The PDK used here is IHP SG13G2 with a modified .lib file: the timing, capacitance and power values were changed, while the .lef, .gds and wire RC files are unchanged. All results below are for the modified .lib, and differ from what the original PDK gives.

==> config.mk <==
export PLATFORM = ihp-sg13g2
export DESIGN_NAME = if_stage
export DESIGN_NICKNAME = d
export VERILOG_FILES = /design/src/rtl/if_stage_pkg.sv /design/src/rtl/if_stage_if_id_reg.sv /design/src/rtl/if_stage.sv
export SDC_FILE = /design/constraint.sdc
export NUM_CORES = 1
export LEC_CHECK = 0
export BUFFER_PORTS_ARGS = -buffer_cell sg13g2_buf_4
export CORE_ASPECT_RATIO = 0.9
export CORE_MARGIN = 25
export CORE_UTILIZATION = 40
export CTS_BUF_LIST = sg13g2_buf_4 sg13g2_buf_8
export DETAILED_ROUTE_END_ITERATION = 6
export LIB_FILES = /design/modified/sg13g2_stdcell_typ_1p20V_25C.lib
export PLACE_DENSITY = 0.68
export SYNTH_ARGS = -nofsm -noshare
export SYNTH_HDL_FRONTEND = slang
export SYNTH_HIERARCHICAL = 1
export SYNTH_SLANG_ARGS = --single-unit
==> constraint.sdc <==
create_clock -name clk -period 1.05 [get_ports clk]
set_input_delay 0.2625 -clock clk [delete_from_list [all_inputs] [get_ports clk]]
set_output_delay 0.2625 -clock clk [all_outputs]
set_load 0.1 [all_outputs]
==> src/rtl/if_stage_pkg.sv <==
// if_stage_pkg: shared LC-3b fetch types and the PC+2 helper.
package if_stage_pkg;
   typedef logic [15:0] lc3b_word;
   typedef struct packed {
      logic     valid;
      lc3b_word inst;
      lc3b_word pc;
   } lc3b_if_id_reg;
   function automatic lc3b_word plus2(lc3b_word a);
      return a + 16'd2;
   endfunction
endpackage

==> src/rtl/if_stage_if_id_reg.sv <==
// if_id_reg: load / hold / flush pipeline register; flush only kills the valid bit.
module if_id_reg
   import if_stage_pkg::*;
(
   input  logic        clk,
   input  logic        reset,
   input  logic        load,
   input  logic        flush,
   input  logic [15:0] d_inst,
   input  logic [15:0] d_pc,
   output logic        valid,
   output logic [15:0] inst,
   output logic [15:0] pc
);
   lc3b_if_id_reg q;
   always_ff @(posedge clk or posedge reset)
      if (reset) q <= '0;
      else if (flush) q.valid <= 1'b0;
      else if (load) q <= '{valid: 1'b1, inst: d_inst, pc: d_pc};
   assign valid = q.valid;
   assign inst = q.inst;
   assign pc = q.pc;
endmodule

==> src/rtl/if_stage.sv <==
// if_stage: LC-3b instruction fetch with skid buffer, decode stall and redirect;
// an outstanding memory read is always completed before the PC moves.
module if_stage
   import if_stage_pkg::*;
(
   input  logic        clk,
   input  logic        reset,
   output logic        mem_read,
   output logic [15:0] mem_address,
   input  logic [15:0] mem_rdata,
   input  logic        mem_resp,
   input  logic        id_stall,
   input  logic        redirect,
   input  logic [15:0] redirect_target,
   output logic        if_id_valid,
   output logic [15:0] if_id_inst,
   output logic [15:0] if_id_pc
);
   typedef enum logic [1:0] {FETCH, FULL, DISCARD} state_t;
   state_t state;
   lc3b_word pc, pc_next, target, pending_target;
   logic accept, id_load, id_flush, buf_load, buf_valid;
   logic [15:0] buf_inst, buf_pc;
   assign target = redirect_target & 16'hFFFE;
   assign pc_next = plus2(pc);
   assign accept = !if_id_valid || !id_stall;
   assign buf_load = state == FETCH && mem_resp && !redirect && !accept;
   assign id_load = !redirect && ((state == FETCH && mem_resp && accept) ||
                                  (state == FULL && buf_valid && !id_stall));
   assign id_flush = redirect || (!id_load && !id_stall);
   assign mem_read = !reset && state != FULL;
   assign mem_address = pc;
   always_ff @(posedge clk or posedge reset)
      if (reset) begin
         state <= FETCH;
         pc <= '0;
         pending_target <= '0;
      end else
         case (state)
            FETCH:
               if (redirect && mem_resp) pc <= target;
               else if (redirect) begin
                  pending_target <= target;
                  state <= DISCARD;
               end else if (mem_resp) begin
                  pc <= pc_next;
                  if (!accept) state <= FULL;
               end
            FULL:
               if (redirect) begin
                  pc <= target;
                  state <= FETCH;
               end else if (!id_stall) state <= FETCH;
            DISCARD:
               if (mem_resp) begin
                  pc <= redirect ? target : pending_target;
                  state <= FETCH;
               end else if (redirect) pending_target <= target;
            default: state <= FETCH;
         endcase
   if_id_reg u_skid (
      .clk(clk), .reset(reset), .load(buf_load), .flush(redirect),
      .d_inst(mem_rdata), .d_pc(pc_next),
      .valid(buf_valid), .inst(buf_inst), .pc(buf_pc)
   );
   if_id_reg u_if_id (
      .clk(clk), .reset(reset), .load(id_load), .flush(id_flush),
      .d_inst(state == FULL ? buf_inst : mem_rdata),
      .d_pc(state == FULL ? buf_pc : pc_next),
      .valid(if_id_valid), .inst(if_id_inst), .pc(if_id_pc)
   );
endmodule
==> ihp-sg13g2_excerpts/config.mk <==
# From ihp-sg13g2/config.mk (excerpt)
# The design's config.mk overrides what is set with ?=.
export DONT_USE_CELLS += \
sg13g2_lgcp_1 \
sg13g2_sighold \
sg13g2_slgcp_1 \
sg13g2_dfrbp_2
export IO_PLACER_V ?= Metal2
export IO_PLACER_H ?= Metal3
export CORE_MARGIN ?= 17.5
export PLACE_DENSITY ?= 0.65
export MIN_ROUTING_LAYER    ?= Metal2
export MAX_ROUTING_LAYER    ?= Metal5
==> ihp-sg13g2_excerpts/tech.lef <==
# From ihp-sg13g2/lef/sg13g2_tech.lef (excerpt)
LAYER Metal1
  TYPE ROUTING ;
  DIRECTION HORIZONTAL ;
  PITCH 0.42 ;
  WIDTH 0.16 ;
END Metal1
LAYER Metal2
  TYPE ROUTING ;
  DIRECTION VERTICAL ;
  PITCH 0.48 ;
  WIDTH 0.20 ;
END Metal2
LAYER Metal3
  TYPE ROUTING ;
  DIRECTION HORIZONTAL ;
  PITCH 0.42 ;
  WIDTH 0.20 ;
END Metal3
LAYER Metal4
  TYPE ROUTING ;
  DIRECTION VERTICAL ;
  PITCH 0.48 ;
  WIDTH 0.20 ;
END Metal4
LAYER Metal5
  TYPE ROUTING ;
  DIRECTION HORIZONTAL ;
  PITCH 0.42 ;
  WIDTH 0.20 ;
END Metal5
# From ihp-sg13g2/lef/sg13g2_stdcell.lef (excerpt)
SITE CoreSite
  CLASS CORE ;
  SIZE 0.48 BY 3.78 ;
END CoreSite
==> ihp-sg13g2_excerpts/setRC.tcl <==
# From ihp-sg13g2/setRC.tcl (excerpt)
# kohm/um and pF/um, for estimates until the routed wires are extracted.
set_layer_rc -layer Metal2 -resistance 2.53519E-03 -capacitance 1.69121E-04
set_layer_rc -layer Metal3 -resistance 1.54329E-03 -capacitance 1.82832E-04
set_layer_rc -layer Metal4 -resistance 6.31424E-04 -capacitance 1.66454E-04
set_layer_rc -layer Metal5 -resistance 6.84051E-04 -capacitance 8.57431E-05
set_wire_rc -signal -resistance 2.07259E-03 -capacitance 1.73072E-04
set_wire_rc -clock -resistance 2.48603E-03 -capacitance 1.44812E-04
==> ihp-sg13g2_excerpts/modified/cells.lib <==
/* modified .lib: these are not the original PDK's values */
/* Excerpt of the modified library that the flow read. Cells: for some kinds of gate, the type with
   the most total area after synthesis (run 1). Some cells of the worst setup path after layout (run
   1) are included. Delay tables are given for some arcs of that path, cut to the rows and columns
   near its slews and loads. Where several tables fit an arc's edges, the slowest sets its delay;
   tables that set no delay on this path are left out. The other tables are samples, cut to their
   first index points. Other cells, attributes and tables are omitted. */
/* /design/modified/sg13g2_stdcell_typ_1p20V_25C.lib (modified) */
library (sg13g2_stdcell_typ_1p20V_25C) {
  delay_model : table_lookup;
  capacitive_load_unit (1,pf);
  leakage_power_unit : "1pW";
  time_unit : "1ns";
  voltage_unit : "1V";
  nom_voltage : 1.2;
  power_lut_template (POWER_7x7ds1) {
    variable_1 : input_transition_time;
    variable_2 : total_output_net_capacitance;
  }
  lu_table_template (TIMING_DELAY_7x7ds1) {
    variable_1 : input_net_transition;
    variable_2 : total_output_net_capacitance;
  }
  power_lut_template (passive_POWER_7x1ds1) {
    variable_1 : input_transition_time;
  }
  cell (sg13g2_a21oi_1) {
    area : 9.072;
    cell_leakage_power : 70.9757;
    pin (Y) {
      direction : "output";
      function : "!((A1*A2)+B1)";
    }
    pin (A1) {
      direction : "input";
      capacitance : 0.002381;
    }
    pin (A2) {
      direction : "input";
      capacitance : 0.0024091;
    }
    pin (B1) {
      direction : "input";
      capacitance : 0.00227385;
    }
  }
  cell (sg13g2_a22oi_1) {
    area : 10.8486;
    pin (Y) {
      direction : "output";
      function : "!((A1*A2)+(B1*B2))";
      timing () {
        related_pin : "A2";
        timing_sense : negative_unate;
        timing_type : combinational;
        when : "(A1 * B1)";
        cell_fall (TIMING_DELAY_7x7ds1) {
          index_1 ("0.0186, 0.0966, 0.174");
          index_2 ("0.001, 0.0234, 0.039");
          values ( \
            "0.0266103, 0.0788436, 0.114156", \
            "0.0432141, 0.0993762, 0.13491", \
            "0.0545101, 0.117339, 0.154172" \
          );
        }
      }
    }
    pin (A1) {
      direction : "input";
      capacitance : 0.00245185;
    }
    pin (A2) {
      direction : "input";
      capacitance : 0.0024456;
    }
    pin (B1) {
      direction : "input";
      capacitance : 0.00239992;
    }
    pin (B2) {
      direction : "input";
      capacitance : 0.00238216;
    }
  }
  cell (sg13g2_and2_1) {
    area : 9.072;
    cell_leakage_power : 93.5748;
    pin (X) {
      direction : "output";
      function : "(A*B)";
      timing () {
        related_pin : "A";
        timing_sense : positive_unate;
        timing_type : combinational;
        cell_rise (TIMING_DELAY_7x7ds1) {
          index_1 ("0.0186, 0.0966");
          index_2 ("0.001, 0.0234, 0.039");
          values ( \
            "0.053701, 0.109416, 0.144816", \
            "0.0797746, 0.136278, 0.171616" \
          );
        }
      }
    }
    pin (A) {
      direction : "input";
      capacitance : 0.00211032;
    }
    pin (B) {
      direction : "input";
      capacitance : 0.00210498;
    }
  }
  cell (sg13g2_buf_16) {
    area : 45.36;
    cell_leakage_power : 955.919;
    pin (X) {
      direction : "output";
      function : "A";
    }
    pin (A) {
      direction : "input";
      capacitance : 0.0126169;
    }
  }
  cell (sg13g2_buf_2) {
    area : 9.072;
    pin (X) {
      direction : "output";
      function : "A";
      timing () {
        related_pin : "A";
        timing_sense : positive_unate;
        timing_type : combinational;
        cell_rise (TIMING_DELAY_7x7ds1) {
          index_1 ("0.0186, 0.0966, 0.174");
          index_2 ("0.001, 0.0468, 0.078");
          values ( \
            "0.0420512, 0.0946515, 0.127475", \
            "0.0701313, 0.123542, 0.15633", \
            "0.0882998, 0.142822, 0.17566" \
          );
        }
      }
    }
    pin (A) {
      direction : "input";
      capacitance : 0.00193825;
    }
  }
  cell (sg13g2_dfrbpq_1) {
    area : 48.9888;
    cell_leakage_power : 377.782;
    pin (Q) {
      direction : "output";
      function : "IQ";
      timing () {
        related_pin : "CLK";
        timing_sense : non_unate;
        timing_type : rising_edge;
        cell_rise (TIMING_DELAY_7x7ds1) {
          index_1 ("0.0186, 0.0966, 0.174");
          index_2 ("0.001, 0.0234");
          values ( \
            "0.121923, 0.172814", \
            "0.151229, 0.202568", \
            "0.171251, 0.222495" \
          );
        }
      }
    }
    pin (CLK) {
      direction : "input";
      capacitance : 0.00202187;
      internal_power () {
        rise_power (passive_POWER_7x1ds1) {
          index_1 ("0.0186, 0.0966, 0.174");
          values ( \
            "0.0113782, 0.0109803, 0.0110075" \
          );
        }
      }
    }
    pin (D) {
      direction : "input";
      capacitance : 0.00103632;
    }
    pin (RESET_B) {
      direction : "input";
      capacitance : 0.00371326;
    }
    ff (IQ,IQN) {
      clear : "RESET_B'";
      clocked_on : "CLK";
      next_state : "D";
    }
  }
  cell (sg13g2_inv_1) {
    area : 5.4432;
    cell_leakage_power : 53.5527;
    pin (Y) {
      direction : "output";
      function : "!(A)";
      timing () {
        related_pin : "A";
        timing_sense : negative_unate;
        timing_type : combinational;
        cell_fall (TIMING_DELAY_7x7ds1) {
          index_1 ("0.0186, 0.0966");
          index_2 ("0.001, 0.0234");
          values ( \
            "0.0171001, 0.0620475", \
            "0.0341284, 0.101351" \
          );
        }
      }
    }
    pin (A) {
      direction : "input";
      capacitance : 0.00223661;
    }
  }
  cell (sg13g2_mux2_1) {
    area : 18.144;
    cell_leakage_power : 189.681;
    pin (X) {
      direction : "output";
      function : "(!S*A0)+(S*A1)";
      internal_power () {
        related_pin : "S";
        rise_power (POWER_7x7ds1) {
          index_1 ("0.0186, 0.0966");
          index_2 ("0.001, 0.0234");
          values ( \
            "0.00571837, 0.00595814", \
            "0.00566082, 0.00588844" \
          );
        }
      }
    }
    pin (A0) {
      direction : "input";
      capacitance : 0.00294738;
    }
    pin (A1) {
      direction : "input";
      capacitance : 0.00305769;
    }
    pin (S) {
      direction : "input";
      capacitance : 0.00535333;
    }
  }
  cell (sg13g2_mux2_2) {
    area : 19.9584;
    pin (X) {
      direction : "output";
      function : "(!S*A0)+(S*A1)";
      timing () {
        related_pin : "S";
        timing_sense : negative_unate;
        timing_type : combinational;
        when : "(A0 * !A1)";
        cell_fall (TIMING_DELAY_7x7ds1) {
          index_1 ("0.0186, 0.0966, 0.174");
          index_2 ("0.001, 0.0468");
          values ( \
            "0.156761, 0.233783", \
            "0.189451, 0.26672", \
            "0.210332, 0.28741" \
          );
        }
      }
    }
    pin (A0) {
      direction : "input";
      capacitance : 0.0029384;
    }
    pin (A1) {
      direction : "input";
      capacitance : 0.00304779;
    }
    pin (S) {
      direction : "input";
      capacitance : 0.00534471;
    }
  }
  cell (sg13g2_nand2_1) {
    area : 7.2576;
    cell_leakage_power : 45.4975;
    pin (Y) {
      direction : "output";
      function : "!(A*B)";
      timing () {
        related_pin : "A";
        timing_sense : negative_unate;
        timing_type : combinational;
        cell_rise (TIMING_DELAY_7x7ds1) {
          index_1 ("0.0186, 0.0966");
          index_2 ("0.001, 0.0234, 0.039");
          values ( \
            "0.0122677, 0.0469046, 0.0702518", \
            "0.023601, 0.069937, 0.0941171" \
          );
        }
      }
    }
    pin (A) {
      direction : "input";
      capacitance : 0.00303023;
    }
    pin (B) {
      direction : "input";
      capacitance : 0.00312703;
    }
  }
  cell (sg13g2_nor2_1) {
    area : 7.2576;
    cell_leakage_power : 63.8511;
    pin (Y) {
      direction : "output";
      function : "!(A+B)";
      internal_power () {
        related_pin : "B";
        rise_power (POWER_7x7ds1) {
          index_1 ("0.0186, 0.0966");
          index_2 ("0.001, 0.0234");
          values ( \
            "0.00231879, 0.0027525", \
            "0.0022322, 0.00248956" \
          );
        }
      }
    }
    pin (A) {
      direction : "input";
      capacitance : 0.00234132;
    }
    pin (B) {
      direction : "input";
      capacitance : 0.00224768;
    }
  }
  cell (sg13g2_nor2b_2) {
    area : 12.7008;
    pin (Y) {
      direction : "output";
      function : "!(A+!B_N)";
      timing () {
        related_pin : "A";
        timing_sense : negative_unate;
        timing_type : combinational;
        cell_rise (TIMING_DELAY_7x7ds1) {
          index_1 ("0.0186, 0.0966");
          index_2 ("0.001, 0.0468");
          values ( \
            "0.0190476, 0.103489", \
            "0.0318093, 0.125391" \
          );
        }
      }
    }
    pin (A) {
      direction : "input";
      capacitance : 0.00436717;
    }
    pin (B_N) {
      direction : "input";
      capacitance : 0.00206396;
    }
  }
  cell (sg13g2_o21ai_1) {
    area : 9.072;
    cell_leakage_power : 73.4512;
    pin (Y) {
      direction : "output";
      function : "!((A1+A2)*B1)";
      timing () {
        related_pin : "A1";
        timing_sense : negative_unate;
        timing_type : combinational;
        cell_rise (TIMING_DELAY_7x7ds1) {
          index_1 ("0.0186, 0.0966");
          index_2 ("0.001, 0.0234, 0.039");
          values ( \
            "0.0447838, 0.14983, 0.221759", \
            "0.0638834, 0.171541, 0.24366" \
          );
        }
      }
    }
    pin (A1) {
      direction : "input";
      capacitance : 0.00232637;
    }
    pin (A2) {
      direction : "input";
      capacitance : 0.00230501;
    }
    pin (B1) {
      direction : "input";
      capacitance : 0.00221464;
    }
  }
  cell (sg13g2_or3_1) {
    area : 12.7008;
    cell_leakage_power : 90.223;
    pin (X) {
      direction : "output";
      function : "(A+B+C)";
      timing () {
        related_pin : "A";
        timing_sense : positive_unate;
        timing_type : combinational;
        cell_rise (TIMING_DELAY_7x7ds1) {
          index_1 ("0.0186, 0.0966");
          index_2 ("0.001, 0.0234, 0.039");
          values ( \
            "0.0555185, 0.113689, 0.15128", \
            "0.0906801, 0.14919, 0.186746" \
          );
        }
      }
    }
    pin (A) {
      direction : "input";
      capacitance : 0.00259423;
    }
    pin (B) {
      direction : "input";
      capacitance : 0.00252763;
    }
    pin (C) {
      direction : "input";
      capacitance : 0.00240308;
    }
  }
  cell (sg13g2_xnor2_1) {
    area : 14.5152;
    cell_leakage_power : 138.285;
    pin (Y) {
      direction : "output";
      function : "!(A^B)";
      timing () {
        related_pin : "A";
        timing_sense : non_unate;
        timing_type : combinational;
        cell_rise (TIMING_DELAY_7x7ds1) {
          index_1 ("0.0186, 0.0966");
          index_2 ("0.001, 0.0234, 0.039");
          values ( \
            "0.027742, 0.0950716, 0.140937", \
            "0.0417883, 0.111477, 0.157528" \
          );
        }
      }
    }
    pin (A) {
      direction : "input";
      capacitance : 0.00455365;
    }
    pin (B) {
      direction : "input";
      capacitance : 0.00412153;
    }
  }
}
The following results are with the modified .lib, not the original.
After elaboration in Yosys (flattened, before gate mapping)
Cells that the tools add are included.

Register bits after elaboration: 100. Output and inout bits: 50. Word-level logic and storage cells: 77. Input port bits: 37.

Multiplexer cells: 24. Reduce and logical (&&, ||, !) cells: 29. Bitwise operators: 2. Equal/unequal tests: 12. $add $sub $neg: 1.

Operator list (count): 16-bit 2-to-1 mux (10); 33-bit 2-to-1 mux (2); 16-bit case mux with 3 select lines (1); 16-bit case mux with 2 select lines (1); 16-bit by 2-bit adder with 16-bit output (second input constant) (1); 2-bit 2-to-1 mux (7); 1-bit logical AND (10); 5-bit AND reduction (2); 3-bit inequality test (second input constant) (3); 2-bit inequality test (second input constant) (4); 1-bit zero test (6); 3-bit by 2-bit inequality test with 1-bit output (second input constant) (2); 2-bit case mux with 3 select lines (1); 2-bit nonzero test (3); 2-bit AND reduction (2); 1-bit logical OR (3); 3-bit AND reduction (1); 3-bit nonzero test (1); 2-bit by 1-bit == test with 1-bit output (second input constant) (1); 2-bit == test (second input constant) (1); 2-bit zero test (1); 1-bit 2-to-1 mux (2); 2-bit by 1-bit inequality test with 1-bit output (second input constant) (1); 1-bit inverter (2).

Longest topological paths before layout
Gate-level depths: netlist (run 1).

Depth after elaboration: 10. Mapped depth: 10. Mapped depth without buffers: 7.

By module
The synthesis (run 1) kept the hierarchy.

Modules (own cells, without submodules): if_id_reg (cells an instance 73, sequential area each 1616.6 um^2, area an instance 2393.2 um^2, times used 2); if_stage (cells an instance 314, sequential area each 1665.6 um^2, area an instance 4670.0 um^2, times used 1).

Least setup slack after synthesis (run 1)
OpenSTA, ideal clock, no wires.

Path kind: reg2reg. Start: register pc[2], in the netlist mem_address[2]. End: register u_if_id.q, in the netlist u_if_id/pc[14]. Arrival time: 1079 ps. Required time: 953 ps. Stages on the path, launching flop included: 8. Slack: -125 ps. Buffers on the path: 1. Cells stage by stage: dfrbpq_1 buf_8 nand4_1 nor4_2 and2_1 xnor2_1 mux2_1 mux2_1.

Cells in the longest elaborated chain, start to end: 2.

RTL lines: from (decl) (line if_stage.sv:21) `lc3b_word pc, pc_next, target, pending_target;`; from (signal assigned) (line if_stage.sv:41) `if (redirect && mem_resp) pc <= target;`; from (signal assigned) (line if_stage.sv:46) `pc <= pc_next;`; from (signal assigned) (line if_stage.sv:51) `pc <= target;`; 16-bit by 2-bit adder with 16-bit output (line if_stage_pkg.sv:10) `return a + 16'd2;`; net pc_next[14] (line if_stage.sv:21); 16-bit 2-to-1 mux (line if_stage.sv:69) `.d_pc(state == FULL ? buf_pc : pc_next),`; to (signal assigned) (line if_stage_if_id_reg.sv:19) `else if (load) q <= '{valid: 1'b1, inst: d_inst, pc: d_pc};`; to (decl) (line if_stage_if_id_reg.sv:15) `lc3b_if_id_reg q;`.

The timed path passes the listed nets, and every way through them passes these cells. A chain may end at the register's enable or synchronous reset.

Worst setup path in the final report (run 1)
Start: register state[0]. End: register u_if_id.q, in the netlist u_if_id/pc[7].

Cells in the longest elaborated chain, start to end: 10. Elaborated cells between the ends (all ways): 14. Classes of those cells: 1 x eq/ne; 1 x mux; 1 x bitwise; 11 x reduce/logical.

RTL lines: from (decl) (line if_stage.sv:20) `state_t state;`; from (signal assigned) (line if_stage.sv:35) `state <= FETCH;`; from (signal assigned) (line if_stage.sv:44) `state <= DISCARD;`; from (signal assigned) (line if_stage.sv:47) `if (!accept) state <= FULL;`; 2-bit by 1-bit == test with 1-bit output / 2-bit zero test (equally long branches) (line if_stage.sv:29, if_stage.sv:28); 1-bit logical AND, on equally long branches (2 in a row) (line if_stage.sv:29, if_stage.sv:28); 1-bit logical OR * (line if_stage.sv:28) `assign id_load = !redirect && ((state == FETCH && mem_resp && accept) ||`; 1-bit logical AND * (line if_stage.sv:28); net id_load (line if_stage.sv:22) `logic accept, id_load, id_flush, buf_load, buf_valid;`; 1-bit zero test * (line if_stage.sv:30) `assign id_flush = redirect || (!id_load && !id_stall);`; 1-bit logical AND * (line if_stage.sv:30); 1-bit logical OR * (line if_stage.sv:30); net id_flush (line if_stage.sv:22); 1-bit inverter (no line) *; 2-bit AND reduction (no line) *.

The timed path passes the listed nets; every way through them passes the cells marked *.

The excerpt's cells in the synthesized netlist (run 1)
Instances and area: dfrbpq_1 (count 100, total area 4898.9 um^2); mux2_1 (count 112, total area 2032.1 um^2); nor2_1 (count 50, total area 362.9 um^2); buf_16 (count 6, total area 272.2 um^2); a21oi_1 (count 22, total area 199.6 um^2); o21ai_1 (count 21, total area 190.5 um^2); nand2_1 (count 18, total area 130.6 um^2); xnor2_1 (count 9, total area 130.6 um^2); a22oi_1 (count 8, total area 86.8 um^2); inv_1 (count 15, total area 81.6 um^2); mux2_2 (count 4, total area 79.8 um^2); and2_1 (count 6, total area 54.4 um^2); buf_2 (count 5, total area 45.4 um^2); nor2b_2 (count 2, total area 25.4 um^2); or3_1 (count 2, total area 25.4 um^2); other types (16) (count 80, total area 840.1 um^2); total (count 460, total area 9456.4 um^2).

Cell delays on the worst setup path of the routed design (run 1)
Extracted parasitics: loads include the wires, and delays are computed at the effective capacitance, not at the whole load.

Path kind: reg2reg. Clock arrival at the launching flip-flop: 0.1496 ns.

Arcs: dfrbpq_1 (arc CLK to Q, edge in and out rise to rise, wire delay to the input 0.0000 ns, slew at the input 0.0219 ns, load capacitance 0.0220 pF, arc delay 0.1708 ns, output arrival 0.3204 ns); inv_1 (arc A to Y, edge in and out rise to fall, wire delay to the input 0.0001 ns, slew at the input 0.0751 ns, load capacitance 0.0147 pF, arc delay 0.0666 ns, output arrival 0.3871 ns); nor2_1 (arc A to Y, edge in and out fall to rise, wire delay to the input 0.0001 ns, slew at the input 0.0530 ns, load capacitance 0.0065 pF, arc delay 0.0529 ns, output arrival 0.4401 ns); a22oi_1 (arc A2 to Y, edge in and out rise to fall, wire delay to the input 0.0001 ns, slew at the input 0.0446 ns, load capacitance 0.0039 pF, arc delay 0.0392 ns, output arrival 0.4794 ns); nor2b_1 (arc A to Y, edge in and out fall to rise, wire delay to the input 0.0000 ns, slew at the input 0.0300 ns, load capacitance 0.0102 pF, arc delay 0.0581 ns, output arrival 0.5374 ns); nor2_1 (arc A to Y, edge in and out rise to fall, wire delay to the input 0.0000 ns, slew at the input 0.0620 ns, load capacitance 0.0099 pF, arc delay 0.0401 ns, output arrival 0.5775 ns); nor2b_2 (arc A to Y, edge in and out fall to rise, wire delay to the input 0.0001 ns, slew at the input 0.0292 ns, load capacitance 0.0376 pF, arc delay 0.0887 ns, output arrival 0.6664 ns); buf_2 (arc A to X, edge in and out rise to rise, wire delay to the input 0.0003 ns, slew at the input 0.1045 ns, load capacitance 0.0562 pF, arc delay 0.1346 ns, output arrival 0.8013 ns); mux2_2 (arc S to X, edge in and out rise to fall, wire delay to the input 0.0005 ns, slew at the input 0.0907 ns, load capacitance 0.0025 pF, arc delay 0.1895 ns, output arrival 0.9913 ns).

Arrival time: 0.9913 ns. Required time: 1.1042 ns. Slack: 0.1129 ns.

The following results are with the modified .lib, not the original.
==> metrics.md, run 1 <==
| Metric | Value |
|---|---|
| Status | `complete, but fails checks` |
| Failing checks | `fanout limit` |
| Largest net degree at the start of global routing | `17` |
| Final Non-Filler Cells | `~610` |
| Total gr overflow | `0` |
| Fillcell total | `1311` |
| Hold Crit Class | `flop to flop` |
| Final period utilization | `89.25%` |
| Simple-gate share of the synthesized area | `11.80%` |
| Multi-input logic area | `3948 um^2` |
| Complex-gate fraction of the synthesized area | `5.465%` |
| ANT cells | `0` |
| CTS tree | `built` |
| Register Area | `about 5000 um^2` |
| Mapped Nets | `497` |
| Synth-to-layout area growth | `17.98%` |
| Post-route cell area | `11160 um^2` |
| Detailed Place HPWL | `around 15000 um` |
| CP startpoint kind | `flop` |
| Via density | `between 6 and 7` |
| Fin worst setup slack | `around 110 ps` |
| H-tree depth | `4` |
| Slew margin rel. | `92.19%` |
| Worst path slowest cell | `mux2_2` |
| DRC | `0` |
| DR vias | `about 3800` |
| Largest stage delay, worst path | `190 ps` |
| Cell Area, Placed | `10680 um^2` |
| Core area | `23170 um^2` |
| Die Wd | `212.1 um` |
| Initial antenna violation count | `0` |
| Critical path type | `flop to flop` |
| Final ANT Viol Nets | `0` |
| Clock-pin transition on the worst setup and hold timing paths | `20 ps` |
| Global-route wire length before repair | `28510 um` |
| Synth unique cells | `31` |
| I/O pins | `87` |
| P_leak | `776.9 nW` |
| Mapped Cells | `460` |
| Xor-xnor portion of the synthesized cell area | `under 10%` |
| Largest family of logic cells by synthesized area | `multiplexers` |
| Clk buf depth | `2` |
| Final slew viol count | `0` |
| Total track usage | `between 6 and 7%` |
| WHS | `195.3 ps` |
| Hold buffers post-CTS | `0` |
| Final Hold Vio Count | `0` |
| Crit path cell chain | `inv_1, nor2_1, a22oi_1, nor2b_1, nor2_1, nor2b_2, buf_2, mux2_2` |
| Worst Setup End Kind | `flop` |
| Post-route minimum period | `937.1 ps` |
| Layout cell share with drive strength beyond 1 | `between 20% and 30%` |
| Seq/Total Area, Yosys | `51.81%` |
| Worst Path Required | `1100 ps` |
| Die area | `41540 um^2` |
| TritonRoute pass-1 iters | `4` |
| Core Util, Final | `approximately half` |
| Fmax | `1067 MHz` |
| Yosys reg bits | `100` |
| Root Buffer | `buf_8` |
| Fin Setup TNS | `0 ps` |
| Die Span Y | `195.9 um` |
| Latest clock arrival within the worst-skew pair | `~150 ps` |
| Post-CTS setup buffers | `0` |
| Yosys warns | `5` |
| Max Fanout on Critical Path | `8` |
| # Taps | `0` |
| Final wirelength | `18040 um` |
| Actual slew at the worst max-slew pin | `195.7 ps` |
| Buffers added on ports | `85` |
| Mux cell area share after synthesis | `22.33%` |
| # nets final | `636` |
| Number of global-route vias before repair | `~4200` |
| Peak supply drop | `0.01151 V` |
| # setup viols final | `0` |
| First DRT Iteration DRCs | `282` |
| Data arrival time of the critical path | `990 ps` |
| Max cap viols | `0` |
| Starting density of the core | `40.82%` |
| Unrepaired setup endpoints after global routing | `no` |
| Number of buffers created by CTS | `17` |
| Clock sink total | `100` |
| Synthesized area | `9457 um^2` |
| Setup WS pre-CTS | `-26.70 ps` |
| Gp weighted congestion | `0.4980` |
| Setup Skew | `3.896 ps` |
| Most Frequent Cell on Critical Path | `nor2_1` |
| Syn Area/Cell | `20.56 um^2` |
| Final Power | `11.93 mW` |
| Placed cells | `580` |
| Avg WL per Cell | `29.53 um` |
| Cell Pwr Density | `1069 nW/um^2` |
| Row Count | `38` |
| Pins over their fanout limit | `1` |
==> what timing repair did <==
| action | in CTS | in global routing |
|---|---|---|
| endpoints found under the hold margin | 0 | 0 |
| endpoints found under the setup margin | 0 | 2 |
| gates resized for setup | 0 | 1 |
==> critical path, delay by kind of cell (launching register included) <==
kind                   cells  cell delay, ps
AO/OA/AOI/OAI              1              40
multiplexers               1             190
buffers and inverters      2             200
AND/OR/NAND/NOR            4             240
flip-flops                 1             170
==> Yosys cell counts <==
master      n  area [um^2]
xnor2_1     9        130.6
nand2_1    18        130.6
buf_4       1        14.52
nor3_1     17        154.2
buf_16      6        272.2
nor4_1      2        21.77
or2_1       2        18.14
a21o_1      2        25.40
nor2_1     50        362.9
and3_1      1        12.70
nand4_1     3        32.66
xor2_1      5        72.58
a21oi_1    22        199.6
and2_1      6        54.43
nand2b_1   13        117.9
and4_1      2        29.03
inv_1      15        81.65
buf_2       5        45.36
a22oi_1     8        86.79
o21ai_1    21        190.5
nand3_1     9        81.65
mux2_2      4        79.83
buf_1      14        101.6
a221oi_1    1        14.52
nor2b_2     2        25.40
nor4_2      1        21.77
mux2_1    112         2032
buf_8       4        94.35
dfrbpq_1  100         4899
or3_1       2        25.40
nor2b_1     3        27.22
==> cells by family after synthesis <==
group	after synthesis
mux	116
xor+xnor	14
buf+inv	45
flops	100
compound gates	54
simple gates	131
==> per-layer routing <==
metal / share of wire, % / vias up / global-route usage, % / wire length, um
Metal5: 0 / - / 0 / 0
Metal4: 2.9 / 2 / 0.1047 / 527
Metal3: 42 / 66 / 9.137 / 7567
Metal2: 55 / 1740 / 15.45 / 9947
Metal1: - / 1974 / - / -
==> final timing paths <==
path                                          startpoint  cells past startpoint                       endpoint  slack [ps]
setup / recovery                    state[0]$_DFFE_PP0P_                      8      u_if_id/pc[7]$_DFFE_PP0P_         110
hold / removal             pending_target[0]$_DFFE_PP0P_                      2  pending_target[0]$_DFFE_PP0P_         200
setup reg to reg                    state[0]$_DFFE_PP0P_                      8      u_if_id/pc[7]$_DFFE_PP0P_         110
hold reg to reg            pending_target[0]$_DFFE_PP0P_                      2  pending_target[0]$_DFFE_PP0P_         200
max in group asynchronous                          reset                      4    mem_address[13]$_DFFE_PP0P_         450
min in group asynchronous                          reset                      2           state[0]$_DFFE_PP0P_         360
==> cell usage in the layout, fill, tap and decap left out <==
cell type  count
a21o_1         2
a21oi_1       22
a221oi_1       1
a22oi_1        8
and2_1         6
and3_1         1
and4_1         2
buf_1         49
buf_2         16
buf_4         85
buf_8         17
dfrbpq_1      91
dfrbpq_2       9
inv_1         29
mux2_1       112
mux2_2         4
nand2_1       18
nand2b_1      13
nand3_1        9
nand4_1        3
nor2_1        50
nor2b_1        3
nor2b_2        2
nor3_1        17
nor4_1         2
nor4_2         1
o21ai_1       21
or2_1          2
or3_1          2
xnor2_1        9
xor2_1         5
==> registers in the layout (all words and copies together), names as in the netlist <==
register        flops
pending_target     16
mem_address        16
u_skid/pc          16
u_skid/inst        16
u_if_id/pc         16
u_skid/valid        1
u_if_id/valid       1
u_if_id/inst       16
state               2
==> power by group <==
part / switching [mW] / internal (mW) / total [mW]
registers: 0.338 / 6.41 / 6.75
clock network: 0.801 / 0.877 / 1.68
logic: 2.61 / 0.896 / 3.50
==> area by class of cell <==
cell class	count	share of cell area, %
sequential	100	44.06
clock buffer	17	3.594
inverter	15	0.7318
multi-input combinational	315	35.39
timing repair buffer	150	15.55
clock inverter	14	0.6830
No activity file was read; power rests on OpenSTA's default activity.
==> run 2: changes to the inputs <==
--- a/config.mk
+++ b/config.mk
@@ -7,7 +7,7 @@
 export LEC_CHECK = 0
 export BUFFER_PORTS_ARGS = -buffer_cell sg13g2_buf_4
 export CORE_ASPECT_RATIO = 0.9
-export CORE_MARGIN = 25
+export CORE_MARGIN = 20
 export CORE_UTILIZATION = 40
 export CTS_BUF_LIST = sg13g2_buf_4 sg13g2_buf_8
 export DETAILED_ROUTE_END_ITERATION = 6
The following results are with the modified .lib, not the original.
==> metrics.md, run 2 (same netlist as run 1, synthesis figures left out) <==
| Metric | Value |
|---|---|
| Most frequent cells in the layout | `mux2_1, dfrbpq_1, buf_4` |
| Most common cell after layout, fill and taps aside | `mux2_1` |
| Via density | `between 6 and 7` |
| DR vias | `3702` |
| Final wirelength | `about 17000 um` |
| Final slew viol count | `0` |
| CTS resizes | `0` |
| Setup Skew | `4.919 ps` |
| Avg WL per Cell | `between 20 and 30 um` |
| Post-CTS setup buffers | `0` |
| Buffers added on ports | `85` |
| WHS | `197.0 ps` |
| Worst Setup End Kind | `flop` |
| Clock-pin transition on the worst setup and hold timing paths | `20 ps` |
| Die Wd | `202.1 um` |
| Largest stage delay, worst path | `approximately 180 ps` |
| Fmax | `about 1100 MHz` |
| Metal2 wire length | `about 9500 um` |
| Largest net degree at the start of global routing | `17` |
| Global-route wire length before repair | `27910 um` |
| # nets final | `about 640` |
| Number of buffers created by CTS | `17` |
| Clk buf depth | `2` |
| # Taps | `0` |
| CP delay by family, top | `simple AND/OR/NAND/NOR gates` |
| Core Util, Final | `between 40 and 50%` |
| Hold Crit Class | `flop to flop` |
| Hold buffers post-CTS | `0` |
| Layout cell share with drive strength beyond 1 | `21.82%` |
| Peak supply drop | `0.01278 V` |
| # setup viols final | `0` |
| DRC | `0` |
| Metal4 Routed Length | `~320 um` |
| Clock sink total | `100` |
| I/O pins | `87` |
| Status | `complete, but fails checks` |
| Data arrival time of the critical path | `~980 ps` |
| CP startpoint kind | `flop` |
| Crit path cell chain | `nand4_1, nor2_1, buf_2, nand2_1, xnor2_1, mux2_1, mux2_1` |
| Worst Path Required | `1110 ps` |
| Metal2 usage | `16.56%` |
| Critical path type | `flop to flop` |
| Final Power | `11.92 mW` |
| Max cap viols | `0` |
| Starting density of the core | `roughly two fifths` |
| Number of global-route vias before repair | `slightly above 4000` |
| Metal4 Resource Use GR | `0.02419%` |
| Latest clock arrival within the worst-skew pair | `150 ps` |
| GRT busiest layer | `Metal2` |
| TritonRoute pass-1 iters | `4` |
| Core area | `22620 um^2` |
| Setup WS pre-CTS | `0.3197 ps` |
| Die area | `37560 um^2` |
| CTS tree | `built` |
| Pins over their fanout limit | `1` |
| Gp weighted congestion | `roughly 0.53` |
| Fin worst setup slack | `123.0 ps` |
| First DRT Iteration DRCs | `188` |
| Synth-to-layout area growth | `18.19%` |
| Fin Setup TNS | `0 ps` |
| Unrepaired setup endpoints after global routing | `no` |
| Cell Pwr Density | `roughly 1100 nW/um^2` |
| Final period utilization | `88.29%` |
| Final ANT Viol Nets | `0` |
| Root Buffer | `buf_8` |
| Max Fanout on Critical Path | `8` |
| Metal3 GRT Util | `roughly a tenth` |
| Total track usage | `roughly 6.5%` |
| Actual slew at the worst max-slew pin | `191.6 ps` |
| Detailed Place HPWL | `14060 um` |
| ANT cells | `0` |
| Crit path buffers/inverters | `1` |
| Worst path slowest cell | `dfrbpq_2` |
| Die Span Y | `185.9 um` |
| Total gr overflow | `0` |
| Initial antenna violation count | `0` |
| Slew margin rel. | `92.36%` |
| H-tree depth | `4` |
| Final Hold Vio Count | `0` |
| Row Count | `37` |
| P_leak | `741.1 nW` |
| Post-route minimum period | `927.0 ps` |
| Most Frequent Cell on Critical Path | `mux2_1` |
| Failing checks | `fanout limit` |
| Wire length on Metal3 | `7581 um` |
run 2: cell types whose count changed in the layout (fill, tap and decap cells not counted), sizes merged:
cell,delta
inv,+1
buf,+2
run 2: tightest hold or removal path, delay by kind of cell, from the launching register on:
family / cells / cell delay, ps
compound gates: 1 / 20
flops: 1 / 130
buf+inv: 1 / 30
run 2: stage by stage:
step	instances	area, um^2
floorplan	460	9475
finish	614	11180
global route	614	11180
detailed placement	582	10690
global placement	582	10690
CTS	614	11180
run 2: final timing paths:
kind | start | to | slack (ps) | depth (start not counted)
min in group asynchronous | reset | u_if_id/valid$_DFFE_PP0P_ | 360 | 2
min | pending_target[0]$_DFFE_PP0P_ | pending_target[0]$_DFFE_PP0P_ | 200 | 2
max | mem_address[2]$_DFFE_PP0P_ | u_if_id/pc[10]$_DFFE_PP0P_ | 120 | 7
max in group asynchronous | reset | mem_address[1]$_DFFE_PP0P_ | 420 | 4
max reg2reg | mem_address[2]$_DFFE_PP0P_ | u_if_id/pc[10]$_DFFE_PP0P_ | 120 | 7
min reg2reg | pending_target[0]$_DFFE_PP0P_ | pending_target[0]$_DFFE_PP0P_ | 200 | 2
run 2: metal layers:
metal	up-vias	share of wire, %
Metal5	-	0
Metal4	0	1.8
Metal3	56	44
Metal2	1671	55
Metal1	1975	-
run 2: cell type report:
type / count / area, um^2
clock buffer: 17 / 401.0
sequential: 100 / 4915
inverter: 15 / 81.65
fill: 1275 / 11450
multi-input combinational: 315 / 3948
clock inverter: 15 / 81.65
timing repair buffer: 152 / 1749
run 2: report_power, final:
group,switching (mW),internal [mW]
Sequential,0.347,6.41
Clock,0.795,0.879
Combinational,2.59,0.895
